### src/rtl/switch_scan_controller.sv
// ----------------------------------------------------------------------------
// switch_scan_controller
//
// Sweeps a one-hot switch select across a range of channels of the photonic
// switch bank. Each channel is held for a programmable settle interval and
// then a dwell interval during which the measurement window is open. The
// channel order is ascending or descending and wraps around the bank edge.
// Experiment control sees a start / busy / done handshake.
//
// Parameters
//   NCH  number of switch channels (2..16)
//   CW   channel index width
//   TW   settle/dwell timer width
//
// Ports
//   clk_i         system clock, rising edge
//   reset_i       synchronous, active-low reset
//   start_i       sweep request, only looked at while idle
//   abort_i       terminates a sweep, wins over everything except reset
//   dir_i         0 = ascending channel order, 1 = descending
//   first_ch_i    first channel of the sweep
//   last_ch_i     last channel of the sweep
//   settle_i      settle length minus one, in cycles
//   dwell_i       dwell length minus one, in cycles
//   sw_sel_o      registered one-hot switch drive
//   ch_o          registered current channel index
//   busy_o        high while settling or dwelling
//   meas_en_o     measurement window, high while dwelling
//   ch_done_o     one-cycle pulse after each channel's last dwell cycle
//   done_o        one-cycle pulse when the sweep completes
//   err_o         one-cycle pulse when a start is rejected for a bad range
// ----------------------------------------------------------------------------
module switch_scan_controller #(
    parameter int NCH = 8,
    parameter int CW  = $clog2(NCH),
    parameter int TW  = 4
) (
    input  logic           clk_i,
    input  logic           reset_i,
    input  logic           start_i,
    input  logic           abort_i,
    input  logic           dir_i,
    input  logic [CW-1:0]  first_ch_i,
    input  logic [CW-1:0]  last_ch_i,
    input  logic [TW-1:0]  settle_i,
    input  logic [TW-1:0]  dwell_i,
    output logic [NCH-1:0] sw_sel_o,
    output logic [CW-1:0]  ch_o,
    output logic           busy_o,
    output logic           meas_en_o,
    output logic           ch_done_o,
    output logic           done_o,
    output logic           err_o
);

    typedef enum logic [1:0] {
        IDLE,
        SETTLE,
        DWELL,
        DONE
    } state_t;

    state_t         state_q, state_d;
    logic [TW-1:0]  timer_q, timer_d;
    logic [CW-1:0]  ch_q, ch_d;
    logic           dirLat_q, dirLat_d;
    logic [CW-1:0]  lastLat_q, lastLat_d;
    logic [TW-1:0]  settleLat_q, settleLat_d;
    logic [TW-1:0]  dwellLat_q, dwellLat_d;
    logic [NCH-1:0] swSel_q, swSel_d;
    logic           busy_q, busy_d;
    logic           measEn_q, measEn_d;
    logic           chDone_q, chDone_d;
    logic           done_q, done_d;
    logic           err_q, err_d;
    logic [CW-1:0]  chNext;
    logic           rangeOk;

    // Successor channel in the latched direction, wrapping at both bank edges.
    always_comb begin
        if (!dirLat_q) begin
            chNext = (ch_q == CW'(NCH - 1)) ? '0 : ch_q + CW'(1);
        end else begin
            chNext = (ch_q == '0) ? CW'(NCH - 1) : ch_q - CW'(1);
        end
    end

    // The index width can address more channels than the bank has.
    assign rangeOk = (int'(first_ch_i) < NCH) && (int'(last_ch_i) < NCH);

    // Next-state logic. Pulses default low so they last exactly one cycle;
    // sweep parameters are only captured on an accepted start so that inputs
    // moving mid-sweep cannot disturb it.
    always_comb begin
        state_d     = state_q;
        timer_d     = timer_q;
        ch_d        = ch_q;
        dirLat_d    = dirLat_q;
        lastLat_d   = lastLat_q;
        settleLat_d = settleLat_q;
        dwellLat_d  = dwellLat_q;
        chDone_d    = 1'b0;
        done_d      = 1'b0;
        err_d       = 1'b0;

        if (abort_i) begin
            state_d = IDLE;
            timer_d = '0;
        end else begin
            case (state_q)
                IDLE: begin
                    if (start_i) begin
                        if (rangeOk) begin
                            dirLat_d    = dir_i;
                            lastLat_d   = last_ch_i;
                            settleLat_d = settle_i;
                            dwellLat_d  = dwell_i;
                            ch_d        = first_ch_i;
                            timer_d     = '0;
                            state_d     = SETTLE;
                        end else begin
                            err_d = 1'b1;
                        end
                    end
                end
                SETTLE: begin
                    if (timer_q == settleLat_q) begin
                        timer_d = '0;
                        state_d = DWELL;
                    end else begin
                        timer_d = timer_q + TW'(1);
                    end
                end
                DWELL: begin
                    if (timer_q == dwellLat_q) begin
                        timer_d  = '0;
                        chDone_d = 1'b1;
                        if (ch_q == lastLat_q) begin
                            state_d = DONE;
                            done_d  = 1'b1;
                        end else begin
                            ch_d    = chNext;
                            state_d = SETTLE;
                        end
                    end else begin
                        timer_d = timer_q + TW'(1);
                    end
                end
                DONE: begin
                    state_d = IDLE;
                end
                default: begin
                    state_d = IDLE;
                end
            endcase
        end
    end

    // Outputs are decoded from the upcoming state so that, once registered,
    // they line up with the state itself. Switching from one channel to the
    // next therefore moves the one-hot directly with no all-zero cycle.
    always_comb begin
        busy_d   = (state_d == SETTLE) || (state_d == DWELL);
        measEn_d = (state_d == DWELL);
        swSel_d  = busy_d ? ({{(NCH - 1){1'b0}}, 1'b1} << ch_d) : '0;
    end

    // State, latched sweep parameters and registered outputs.
    always_ff @(posedge clk_i) begin
        if (!reset_i) begin
            state_q     <= IDLE;
            timer_q     <= '0;
            ch_q        <= '0;
            dirLat_q    <= 1'b0;
            lastLat_q   <= '0;
            settleLat_q <= '0;
            dwellLat_q  <= '0;
            swSel_q     <= '0;
            busy_q      <= 1'b0;
            measEn_q    <= 1'b0;
            chDone_q    <= 1'b0;
            done_q      <= 1'b0;
            err_q       <= 1'b0;
        end else begin
            state_q     <= state_d;
            timer_q     <= timer_d;
            ch_q        <= ch_d;
            dirLat_q    <= dirLat_d;
            lastLat_q   <= lastLat_d;
            settleLat_q <= settleLat_d;
            dwellLat_q  <= dwellLat_d;
            swSel_q     <= swSel_d;
            busy_q      <= busy_d;
            measEn_q    <= measEn_d;
            chDone_q    <= chDone_d;
            done_q      <= done_d;
            err_q       <= err_d;
        end
    end

    assign sw_sel_o  = swSel_q;
    assign ch_o      = ch_q;
    assign busy_o    = busy_q;
    assign meas_en_o = measEn_q;
    assign ch_done_o = chDone_q;
    assign done_o    = done_q;
    assign err_o     = err_q;

endmodule

### config.mk
export PLATFORM = ihp-sg13g2
export DESIGN_NAME = switch_scan_controller
export DESIGN_NICKNAME = d
export VERILOG_FILES = /design/src/rtl/switch_scan_controller.sv
export SDC_FILE = /design/constraint.sdc
export NUM_CORES = 1
export LEC_CHECK = 0
export BUFFER_PORTS_ARGS = -buffer_cell sg13g2_buf_4
export CAP_MARGIN = 25
export CORE_MARGIN = 35
export CORE_UTILIZATION = 45
export CTS_BUF_LIST = sg13g2_buf_8
export DETAILED_ROUTE_END_ITERATION = 12
export PLACE_DENSITY = 0.75
export SYNTH_ARGS = -nofsm -noshare
export SYNTH_HDL_FRONTEND = slang
export SYNTH_SLANG_ARGS = --single-unit
### constraint.sdc
create_clock -name clk_i -period 1.6 [get_ports clk_i]
set_input_delay 0.32 -clock clk_i [delete_from_list [all_inputs] [get_ports clk_i]]
set_output_delay 0.32 -clock clk_i [all_outputs]
set_load 0.01 [all_outputs]
### Yosys cells after proc, flatten, opt, wreduce, memory -nomap -nowiden

Index checks and enable logic that the tools add are counted.

* register bits: 33
* bits in latches: 0
* bits in writable memories: 0
* bits in read-only memories: 0
* bits of input ports: 19
* output and inout port bits: 16
* word-level logic and storage cells: 60
* memories kept: 0

* add/subtract/negate cells: 3
* multiply operators: 0
* div/mod/pow operators: 0
* magnitude comparators: 0
* eq/ne operators: 10
* shift operators: 1
* multiplexer cells: 20
* bitwise gates (word level): 4
* reduce and logical (&&, ||, !) cells: 10

Operator list (count)
* 3-bit 2-to-1 mux: 7
* 4-bit 2-to-1 mux: 3
* 4-bit one-hot mux with 3 select lines: 1
* 2-bit 2-to-1 mux: 5
* 4-bit equality test: 2
* 2-bit one-hot mux with 4 select lines: 1
* 1-bit by 3-bit << shifter with 8-bit output (first input constant): 1
* 2-bit equality test (second input constant): 3
* 3-bit one-hot mux with 2 select lines: 1
* 4-bit by 1-bit adder with 4-bit output (second input constant): 1
* 2-bit by 1-bit equality test with 1-bit output (second input constant): 2
* 1-bit NOT: 4
* 2-bit AND reduction: 2
* 4-bit OR reduction: 1
* 3-bit by 1-bit adder with 3-bit output (second input constant): 1
* 3-bit equality test: 1
* 3-bit equality test (second input constant): 1
* 3-bit logical NOT: 1
* 3-bit AND reduction: 1
* 3-bit nonzero test: 1
* 3-bit OR reduction: 1
* 3-bit by 1-bit subtractor with 3-bit output (second input constant): 1
* 2-bit logical NOT: 1
* 1-bit 2-to-1 mux: 2
* 3 further kinds: 3

### Logic depth before layout (Yosys ltp)

Gate-level depths: netlist of the first run.

* depth after elaboration: 8
* gate-level depth with buffers: 9
* gate-level depth less buffers: 7

### Worst setup path after synthesis of the first run

Ideal clock, no wire load.

* path type: register to register
* from: register timer_q[0]
* to: register swSel_q[4] (netlist: sw_sel_o[4])
* setup time: 0.119 ns
* arrival: 1.165 ns
* required time: 1.481 ns
* path slack: 0.316 ns
* stages on the path, launching flop included: 9
* path buffers: 2
* period minus slack after synthesis: 1.284 ns
* cell sequence: dfrbpq_1 > buf_8 > xnor2_1 > nand4_1 > buf_4 > nor3_2 > xor2_1 > a221oi_1 > and3_1

* longest elaborated chain between the ends: 7
* elaborated cells between the ends (all ways): 14
* those cells by class: eq/ne: 4; shift: 1; mux: 7; reduce/logical: 2

RTL lines
* start: declaration: RTL line 64 `logic [TW-1:0] timer_q, timer_d;`
* start signal: assignment: RTL line 186 `timer_q <= timer_d;`
* 4-bit equality test, on equally long branches: RTL line 135, 127
* 2-bit 2-to-1 mux, on equally long branches: RTL line 135, 127
* 2-bit one-hot mux with 4 select lines: RTL line 110 `case (state_q)`
* 2-bit 2-to-1 mux: RTL line 106 `if (abort_i) begin`
* 2-bit by 1-bit equality test with 1-bit output or 2-bit equality test (tied branches): RTL line 163 `busy_d = (state_d == SETTLE) || (state_d == DWELL);`
* 1-bit logical OR: RTL line 163
* 2-bit AND reduction (no line)
* end signal: assignment: RTL line 192 `swSel_q <= swSel_d;`
* end: declaration: RTL line 70 `logic [NCH-1:0] swSel_q, swSel_d;`

Parallel ways exist; a longest one is shown, timed or not.
A chain may end at the register's enable or synchronous reset.

### Worst setup path in the final report of the first run

* from: register timer_q[1]
* to: register swSel_q[4] (netlist: sw_sel_o[4])

The elaborated chain is that of the path after synthesis.

==> out/qor.txt, run 1 <==
Core ar.: 0.00671 mm^2
Worst Setup End Kind: flop
final cell count without fillers: 274
reg2reg end: sw_sel_o[4]
CTS tree: done
simple-gate area share of the yosys netlist: 22.9%
site row count: 21
die area: 0.0239 mm^2
WP data arrival: 1.51 ns
Worst Hold Margin: 0.306 ns
DP Wirelength: 4970 um
Fillers: 379
final wirelength: 6140 um
Final Skew: 0.00336 ns
CTS root buf: buf_8
family with the most delay on the worst path: simple AND/OR/NAND/NOR gates
Vias: 1506
Routability Congestion: 0.499
Min-Delay Path Depth: 2
RSZ-0062 raised after global routing: false
cell area after synthesis: 0.00322 mm^2
Peak supply drop: 5.14 mV
commonest cells after routing, fill and taps aside: dfrbpq_1, tiehi, buf_4
vias in the first global route: 1508
Clock Tree Buf Depth: 2
GR Util All Layers: 3.61%
routed length per instance: 22.4 um
Seq/Total Area, Yosys: 50.2%
placed cells: 258
Slew @ Worst Pin: 0.274 ns
Setup CP Type: flop to flop
WP buf/inv: 1
initial antenna violation count: 0
endpoints failing setup: 0
Synth cell types: 36
clock transition at the registers of the reported paths: 0.03 ns
Die Height: 155 um
Metal3 Routed Length: 2960 um
Remaining Overflow, GRT: 0
WHS Endpoint: dwellLat_q[0]
worst-path fanout max: 7
max-fanout violation count: 0
TAP cells: 0
Power per Cell Area: 490 mW/mm^2
CTS Buf Count: 9
cell breakdown of the critical path: xnor2_1 > nand4_1 > buf_1 > nor3_2 > mux2_2 > a22oi_1 > and3_1
Die X: 155 um
post-CTS resize count: 0
Crit path required time: 1.65 ns
fmax: 683 MHz
routed wl Metal4: 136 um
Min-Delay Path Class: flop to flop
# DRC: 0
Initial Util: 48.0%
CP max-delay cell: dfrbpq_1
r2r setup slk: 0.14 ns
CTS sink cnt: 33
Leakage Power: 180 nW
R2R Path Start: timer_q[1]
post-synthesis xor/xnor area fraction: 5.86%
Placed Area: 0.00387 mm^2
Skew-Pair Late Insertion Delay: 0.17 ns
Layout area overhead: 28.1%
setup_tns: 0 ns
Yosys reg bits: 33
max cap viols: 0
max-slew violations: 0
first-pass GRT wire length: 9450 um
Most used DFF post-synth: dfrbpq_1
Synth Instances: 190
# H-tree levels: 3
fin crit period: 1.46 ns
main combinational cell family by area after synthesis: simple AND/OR/NAND/NOR gates
Final nets: 288
Setup crit start kind: flop
share of cells above drive strength 1: 18.2%
Ant. Diodes: 0
total power: 0.00202 W
status: complete, no violations
Metal2 Wirelength: 3040 um
Relative slew margins: 89.1%
cts hold-fix bufs: 0
fin area: 0.00412 mm^2
Hold Fails Final Rpt: 0
Ports: 35
Worst Reg-to-Reg Cells: 7
detailed-route vias per instance: 5.50
IO Port Bufs: 33
Avg Cell Area, Syn: 16.9 um^2
hold path startpoint: dwellLat_q[0]
DRT antenna net count: 0
final period utilization: 91.4%
Compound-Gate Fraction of Synth Area: 14.3%
Largest stage delay, worst path: 0.25 ns
initial DRC count: 65
post-CTS setup buffers: 0
largest net degree at the start of global routing: 9
mux contribution to synthesized area: 0.620%
Synth warnings: 1
drt first pass iters: 4
==> kinds of logic (layout without fill, tap and decap cells) <==
kind of cell           Yosys count  after routing
AND/OR/NAND/NOR                 80             80
buffers and inverters           15             67
other                            2             34
multiplexers                     1              1
AO/OA/AOI/OAI                   46             46
flip-flops                      33             33
XOR/XNOR                        13             13
==> worst reg2reg max path, delay by kind of cell (launching register included) <==
kind	cells	stage delay (ns)
simple gates	3	0.45
flops	1	0.25
mux	1	0.22
buf+inv	1	0.18
xor+xnor	1	0.14
compound gates	1	0.10
==> synthesized netlist by cell type, types with 3 or more instances <==
master | number | area share (%)
nand4_1 | 4 | 1.4
buf_1 | 6 | 1.4
nor2_1 | 6 | 1.4
a21oi_1 | 24 | 6.8
nand3_1 | 5 | 1.4
nor2b_1 | 7 | 2.0
dfrbpq_1 | 33 | 50
a22oi_1 | 8 | 2.7
nand2_1 | 31 | 7.0
and3_1 | 4 | 1.6
xnor2_1 | 12 | 5.4
o21ai_1 | 8 | 2.3
nor3_1 | 6 | 1.7
a21o_1 | 3 | 1.2
nand2b_1 | 4 | 1.1
inv_1 | 4 | 0.68
==> stage by stage <==
stage / worst slack (ns) / utilization, %
global placement: 0.206 / 57.8
floorplan: 0.316 / -
finish: 0.137 / 61.5
global route: 0.0280 / 61.5
CTS: 0.152 / 61.5
detailed placement: 0.160 / 57.8
==> sequential cells by signal (all words and copies together), names as in the netlist <==
name	cells
sw_sel_o	8
dwellLat_q	4
settleLat_q	4
timer_q	4
ch_o	3
lastLat_q	3
state_q	2
busy_o	1
ch_done_o	1
dirLat_q	1
done_o	1
meas_en_o	1
==> routing by layer <==
layer   global-route usage [%]  part of all wire (%)  vias up
Metal4                       0                   2.2        0
Metal3                    6.19                    48       24
Metal1                       -                     -      817
Metal2                    8.49                    50      665
Metal5                       0                     0        -
==> how the worst max path moves through the flow <==
stage	start	endpoint	slack (ns)	depth (start not counted)
global route	timer_q[1]	timer_q[1]	0.03	7
global placement	timer_q[1]	sw_sel_o[5]	0.21	7
detailed placement	timer_q[1]	sw_sel_o[7]	0.16	7
finish	timer_q[1]	sw_sel_o[4]	0.14	7
floorplan	timer_q[0]	sw_sel_o[4]	0.32	8
CTS	timer_q[1]	sw_sel_o[4]	0.15	7
==> layout make-up <==
| class | count | area [um^2] | share of cell area [%] |
|---|---|---|---|
| inverters | 5 | 32.7 | 0.792 |
| clock buffers | 9 | 212 | 5.15 |
| clock inverters | 7 | 38.1 | 0.924 |
| multi-input cells | 140 | 1400 | 34.1 |
| flip-flops and latches | 33 | 1620 | 39.2 |
| repair buffers | 46 | 573 | 13.9 |
| tie cells | 34 | 247 | 5.98 |
==> power by group <==
group / internal [W] / total, W / switching, W
sequential: 0.00115 / 0.00117 / 0.0000114
combinational: 0.0000840 / 0.000192 / 0.000108
clock: 0.000425 / 0.000664 / 0.000239
total: 0.00166 / 0.00202 / 0.000358
Power figures use the tool's default switching activity.
==> inputs of run 2 (changes only) <==
--- a/config.mk
+++ b/config.mk
@@ -5,6 +5,7 @@
 export SDC_FILE = /design/constraint.sdc
 export NUM_CORES = 1
 export LEC_CHECK = 0
+export ABC_AREA = 1
 export BUFFER_PORTS_ARGS = -buffer_cell sg13g2_buf_4
 export CAP_MARGIN = 25
 export CORE_MARGIN = 35
==> out/qor.txt, run 2 <==
top-count cell post-synth: dfrbpq_1 (unchanged)
Avg Cell Area, Syn: 15.3 um^2 (was 16.9 um^2)
Power Internal: 0.00167 W (was 0.00166 W)
die area: 0.0231 mm^2 (was 0.0239 mm^2)
Core ar.: 0.00617 mm^2 (was 0.00671 mm^2)
R2R Path Start: ch_o[1] (was timer_q[1])
Routability Congestion: 0.496 (was 0.499)
DP Wirelength: 4540 um (was 4970 um)
Relative slew margins: 89.8% (was 89.1%)
Layout area overhead: 31.8% (was 28.1%)
drt first pass iters: 4 (unchanged)
Largest stage delay, worst path: 0.25 ns (about the same)
site row count: 20 (was 21)
routed length per instance: 20.3 um (was 22.4 um)
RSZ-0062 raised after global routing: false (unchanged)
Synth cell types: 20 (was 36)
Skew-Pair Late Insertion Delay: 0.17 ns (about the same)
cell breakdown of the critical path: xnor2_1 > nand3_1 > nand2_2 > nand2_2 > a21oi_2 > nand2_2 > nand2_2 > nand3_1 > nor2b_1 (was xnor2_1 > nand4_1 > buf_1 > nor3_2 > mux2_2 > a22oi_1 > and3_1)
Seq/Total Area, Yosys: 53.5% (was 50.2%)
vias in the first global route: 1439 (was 1508)
CTS sink cnt: 33 (unchanged)
first-pass GRT wire length: 8950 um (was 9450 um)
CTS root buf: buf_8 (unchanged)
fin crit period: 1.34 ns (was 1.46 ns)
Initial Util: 49.0% (was 48.0%)
Worst Hold Margin: 0.295 ns (was 0.306 ns)
status: complete, no violations (unchanged)
Final nets: 292 (was 288)
Fillers: 334 (was 379)
fmax: 745 MHz (was 683 MHz)
max-fanout violation count: 0 (unchanged)
Clock Tree Buf Depth: 2 (unchanged)
endpoints failing setup: 0 (unchanged)
post-CTS setup buffers: 0 (unchanged)
Min-Delay Path Class: flop to flop (unchanged)
top post-synthesis cells by count: dfrbpq_1, inv_1, nand2_1 (was dfrbpq_1, nand2_1, a21oi_1)
setup_tns: 0 ns (unchanged)
CP max-delay cell: dfrbpq_1 (unchanged)
Most used DFF post-synth: dfrbpq_1 (unchanged)
Peak supply drop: 4.07 mV (was 5.14 mV)
Power per Cell Area: 508 mW/mm^2 (was 490 mW/mm^2)
largest area contributor in the netlist: dfrbpq_1 (unchanged)
most congested layer reported by global routing: Metal2 (unchanged)
share of cells above drive strength 1: 18.7% (was 18.2%)
NetSw: 0.000356 W (was 0.000358 W)
post-CTS resize count: 0 (unchanged)
Synth Instances: 197 (was 190)
total power: 0.00202 W (about the same)
Setup crit start kind: flop (unchanged)
final period utilization: 83.9% (was 91.4%)
fin area: 0.00398 mm^2 (was 0.00412 mm^2)
hold path startpoint: lastLat_q[2] (was dwellLat_q[0])
max cap viols: 0 (unchanged)
Ports: 35 (unchanged)
fin util: 64.6% (was 61.5%)
WP buf/inv: 0 (was 1)
initial DRC count: 64 (was 65)
Leakage Power: 157 nW (was 180 nW)
Crit path required time: 1.64 ns (was 1.65 ns)
clock power share: 32.8% (about the same)
Slew @ Worst Pin: 0.256 ns (was 0.274 ns)
Net Sw Frac: 17.6% (was 17.7%)
Ant. Diodes: 0 (unchanged)
CTS tree: done (unchanged)
cell area after synthesis: 0.00302 mm^2 (was 0.00322 mm^2)
max-slew violations: 0 (unchanged)
Most Frequent Cell on Critical Path: nand2_2
top cells by area, synth: dfrbpq_1, o21ai_1, a21oi_1 (was dfrbpq_1, nand2_1, a21oi_1)
TAP cells: 0 (unchanged)
max reg flops: 8 (unchanged)
DRT antenna net count: 0 (unchanged)
Yosys reg bits: 33 (unchanged)
Remaining Overflow, GRT: 0 (unchanged)
critical path launch point: ch_o[1] (was timer_q[1])
initial antenna violation count: 0 (unchanged)
Placed Area: 0.00373 mm^2 (was 0.00387 mm^2)
detailed-route vias per instance: 4.94 (was 5.50)
commonest cells after routing, fill and taps aside: inv_1, dfrbpq_1, tiehi, buf_4, nand2_1 (was dfrbpq_1, tiehi, buf_4)
GR Layer Usage Metal4: 0% (unchanged)
Synth warnings: 1 (unchanged)
fraction of power consumed by sequential logic: 58.2% (was 57.7%)
WP data arrival: 1.38 ns (was 1.51 ns)
Die Height: 152 um (was 155 um)
largest net degree at the start of global routing: 9 (unchanged)
cts hold-fix bufs: 0 (unchanged)
Setup CP Type: flop to flop (unchanged)
clock transition at the registers of the reported paths: 0.03 ns (about the same)
GRT Metal2 Usage: 7.60% (was 8.49%)
family with the most delay on the worst path: simple AND/OR/NAND/NOR gates (unchanged)
Die X: 152 um (was 155 um)
post-synth top area share: 53.5% (was 50.2%)
IO Port Bufs: 33 (unchanged)
Comb power frac: 9.0% (was 9.5%)
Metal3 GRT Util: 6.23% (was 6.19%)
CTS Buf Count: 9 (unchanged)
GR Util All Layers: 3.43% (was 3.61%)
Hold Fails Final Rpt: 0 (unchanged)
final wirelength: 5640 um (was 6140 um)
# DRC: 0 (unchanged)
worst-path fanout max: 6 (was 7)
# H-tree levels: 3 (unchanged)
Final Skew: 0.00243 ns (was 0.00336 ns)
Worst Setup End Kind: flop (unchanged)
Vias: 1374 (was 1506)
run 2: changes by cell type in the layout (fill, tap and decap cells not counted), moves of 6 or more:
cell     change
nand2_2      +6
a22oi_1      -7
nor2_1       +9
nand2_1      -6
o21ai_1     +14
nand3_1      +6
buf_1        -9
inv_1       +22
run 2: area by class of cell:
type,instances,area (um^2),area share [%]
clock inverters,7,38.1,0.957
tie cells,34,247,6.20
flip-flops and latches,33,1620,40.6
clock buffers,9,212,5.33
repair buffers,37,508,12.8
inverters,26,142,3.55
multi-input cells,132,1220,30.6
run 2: kinds of logic (layout without fill, tap and decap cells):
group,after synthesis,count (layout),synth area share [%]
other cells,2,34,0.480
flops,33,33,53.5
buf+inv,30,79,5.65
simple gates,74,74,20.4
xor+xnor,12,12,5.77
compound gates,46,46,14.2
run 2: worst paths after layout:
check        cells after the start      endpoint  slack, ns
min reg2reg                      2  lastLat_q[2]       0.29
max                              9   sw_sel_o[3]       0.26
min                              2  lastLat_q[2]       0.29
max reg2reg                      9   sw_sel_o[3]       0.26
run 2: per-stage QoR:
stage | worst slack (ns) | std cells
after global placement | 0.251 | 262
after global routing | 0.0926 | 278
after detailed placement | 0.232 | 262
after floorplan | 0.449 | 229
final | 0.257 | 278
after CTS | 0.242 | 278
run 2: power by group through the flow:
stage / clock network, W / logic (W) / registers, W
floorplan: 0 / 0.000118 / 0.00118
global placement: 0 / 0.000179 / 0.00119
detailed placement: 0 / 0.000181 / 0.00119
CTS: 0.000676 / 0.000182 / 0.00118
global route: 0.000709 / 0.000206 / 0.00118
finish: 0.000663 / 0.000183 / 0.00118
run 2: per-layer routing:
layer | wire length [um] | part of all wire, %
Metal2 | 2840 | 50
Metal3 | 2750 | 49
Metal4 | 53 | 0.94
Metal5 | 0 | 0
run 2: tightest hold or removal path: stages (launching register included):
cell and delay [ns]:
dfrbpq_1 0.18, inv_1 0.04, a21oi_1 0.05
==> inputs of run 3 (changes only) <==
==> constraint.sdc (replaced) <==
create_clock -name clk_i -period 1.4 [get_ports clk_i]
set_input_delay 0.28 -clock clk_i [delete_from_list [all_inputs] [get_ports clk_i]]
set_output_delay 0.28 -clock clk_i [all_outputs]
set_load 0.01 [all_outputs]
==> out/qor.txt, run 3 (synthesis results as in run 2) <==
CTS root buf: buf_8 (unchanged)
site row count: 20 (unchanged)
CTS tree: done (unchanged)
clock transition at the registers of the reported paths: 0.03 ns (about the same)
CTS Buf Count: 9 (unchanged)
first-pass GRT wire length: 8660 um (was 8950 um)
# DRC: 0 (unchanged)
Most Frequent Cell on Critical Path: nand2_1 (was nand2_2)
DP Wirelength: 4640 um (was 4540 um)
Fillers: 336 (was 334)
r2r setup slk: 0.13 ns (was 0.26 ns)
Setup crit start kind: flop (unchanged)
Ports: 35 (unchanged)
Metal3 GRT Util: 6.03% (was 6.23%)
GR Util All Layers: 3.41% (was 3.43%)
Die Height: 152 um (unchanged)
area used by multi-input combinational logic: 0.00122 mm^2 (about the same)
final period utilization: 90.9% (was 83.9%)
commonest cells after routing, fill and taps aside: buf_4, inv_1, tiehi (was inv_1, dfrbpq_1, tiehi, buf_4, nand2_1)
Initial Util: 49.0% (unchanged)
GR Layer Usage Metal4: 0% (unchanged)
worst-path fanout max: 5 (was 6)
Setup CP Type: flop to flop (unchanged)
max-slew violations: 0 (unchanged)
fmax: 786 MHz (was 745 MHz)
final wirelength: 5590 um (was 5640 um)
Sequential Area: 0.00162 mm^2 (about the same)
cts hold-fix bufs: 0 (unchanged)
cell breakdown of the critical path: xnor2_1 > nand2_1 > nor2_2 > buf_2 > nand3_1 > nand3_1 > nand2_1 > nand2_1 > nand2_1 > nor2_1 > nor2b_1 (was xnor2_1 > nand3_1 > nand2_2 > nand2_2 > a21oi_2 > nand2_2 > nand2_2 > nand3_1 > nor2b_1)
Vias: 1376 (was 1374)
Worst Setup End Kind: flop (unchanged)
DRT antenna net count: 0 (unchanged)
Hold Fails Final Rpt: 0 (unchanged)
endpoints failing setup: 0 (unchanged)
initial antenna violation count: 0 (unchanged)
setup_tns: 0 ns (unchanged)
drt first pass iters: 4 (unchanged)
largest net degree at the start of global routing: 9 (unchanged)
Final Skew: 0.00177 ns (was 0.00243 ns)
Ant. Diodes: 0 (unchanged)
Min-Delay Path Class: input port to flop (was flop to flop)
Crit path required time: 1.44 ns (was 1.64 ns)
Peak supply drop: 2.58 mV (was 4.07 mV)
share of cells above drive strength 1: 20.6% (was 18.7%)
max cap viols: 0 (unchanged)
commonest non-fill, non-tap cell in the layout: buf_4
Clock Tree Buf Depth: 2 (unchanged)
CP max-delay cell: dfrbpq_2 (was dfrbpq_1)
most congested layer reported by global routing: Metal2 (unchanged)
max reg flops: 8 (unchanged)
Remaining Overflow, GRT: 0 (unchanged)
Slew @ Worst Pin: 0.202 ns (was 0.256 ns)
Skew-Pair Late Insertion Delay: 0.17 ns (about the same)
TAP cells: 0 (unchanged)
Core ar.: 0.00617 mm^2 (unchanged)
initial DRC count: 69 (was 64)
Largest stage delay, worst path: 0.21 ns (was 0.25 ns)
IO Port Bufs: 33 (unchanged)
status: complete, no violations (unchanged)
WP data arrival: 1.31 ns (was 1.38 ns)
fin crit period: 1.27 ns (was 1.34 ns)
Layout area overhead: 34.4% (was 31.8%)
Relative slew margins: 91.9% (was 89.8%)
GRT Metal2 Usage: 7.77% (was 7.60%)
Power per Cell Area: 572 mW/mm^2 (was 508 mW/mm^2)
Worst Hold Margin: 0.293 ns (was 0.295 ns)
Final nets: 300 (was 292)
detailed-route vias per instance: 4.81 (was 4.94)
routed length per instance: 19.5 um (was 20.3 um)
max-fanout violation count: 0 (unchanged)
vias in the first global route: 1424 (was 1439)
# H-tree levels: 3 (unchanged)
Die X: 152 um (unchanged)
RSZ-0062 raised after global routing: false (unchanged)
Leakage Power: 151 nW (was 157 nW)
Routability Congestion: 0.507 (was 0.496)
CTS sink cnt: 33 (unchanged)
die area: 0.0231 mm^2 (unchanged)
## run 3: cell types whose count changed in the layout (fill, tap and decap cells not counted)
cell	previous run	this run
buf_4	33	34
buf_2	0	1
nand2_2	6	7
dfrbpq_1	33	29
buf_1	4	10
nand2_1	25	24
dfrbpq_2	0	4
## run 3: stage by stage
step / std cells / total power (W) / utilization (%) / worst slack, ns / area [um^2]
after floorplan: 229 / 0.00149 / - / 0.249 / 3250
after global placement: 266 / 0.00156 / 61.0 / 0.0712 / 3760
after detailed placement: 266 / 0.00157 / 61.0 / 0.0639 / 3760
after CTS: 282 / 0.00233 / 65.0 / 0.0525 / 4010
after global routing: 286 / 0.00241 / 65.8 / 0.0132 / 4060
final: 286 / 0.00232 / 65.8 / 0.127 / 4060
## run 3: repair_timing
item | in CTS | in global routing
setup endpoints to repair | 0 | 8
setup buffers | 0 | 4
resized for setup | 0 | 5
## run 3: area by class of cell
type / instances / share of cell area (%)
flip-flops and latches: 33 / 40.0
multi-input cells: 132 / 30.1
repair buffers: 45 / 14.2
tie cells: 34 / 6.08
clock buffers: 9 / 5.23
inverters: 26 / 3.49
clock inverters: 7 / 0.938
## run 3: per-layer routing
| metal | up-vias | share of wire, % | wire (um) |
|---|---|---|---|
| Metal3 | 14 | 48 | 2690 |
| Metal2 | 563 | 50 | 2770 |
| Metal4 | 2 | 1.9 | 107 |
| Metal1 | 797 | - | - |
| Metal5 | - | 0.18 | 10 |
## run 3: where the power goes
group,switching [W],internal (W),total (W)
Sequential,0.0000173,0.00133,0.00135
Combinational,0.000124,0.000107,0.000231
Clock,0.000261,0.000486,0.000747
Total,0.000402,0.00192,0.00232
## run 3: path summary, 6_finish.rpt
path / startpoint / to / cells after the start
max: timer_q[1] / sw_sel_o[0] / 11
min: reset_i / lastLat_q[2] / 3
max reg2reg: timer_q[1] / sw_sel_o[0] / 11
min reg2reg: lastLat_q[0] / lastLat_q[0] / 2
## run 3: critical path: cells and delay by family (launching register included)
kind	cells	cell delay, ns
flops	1	0.21
xor+xnor	1	0.10
simple gates	9	0.72
buf+inv	1	0.12
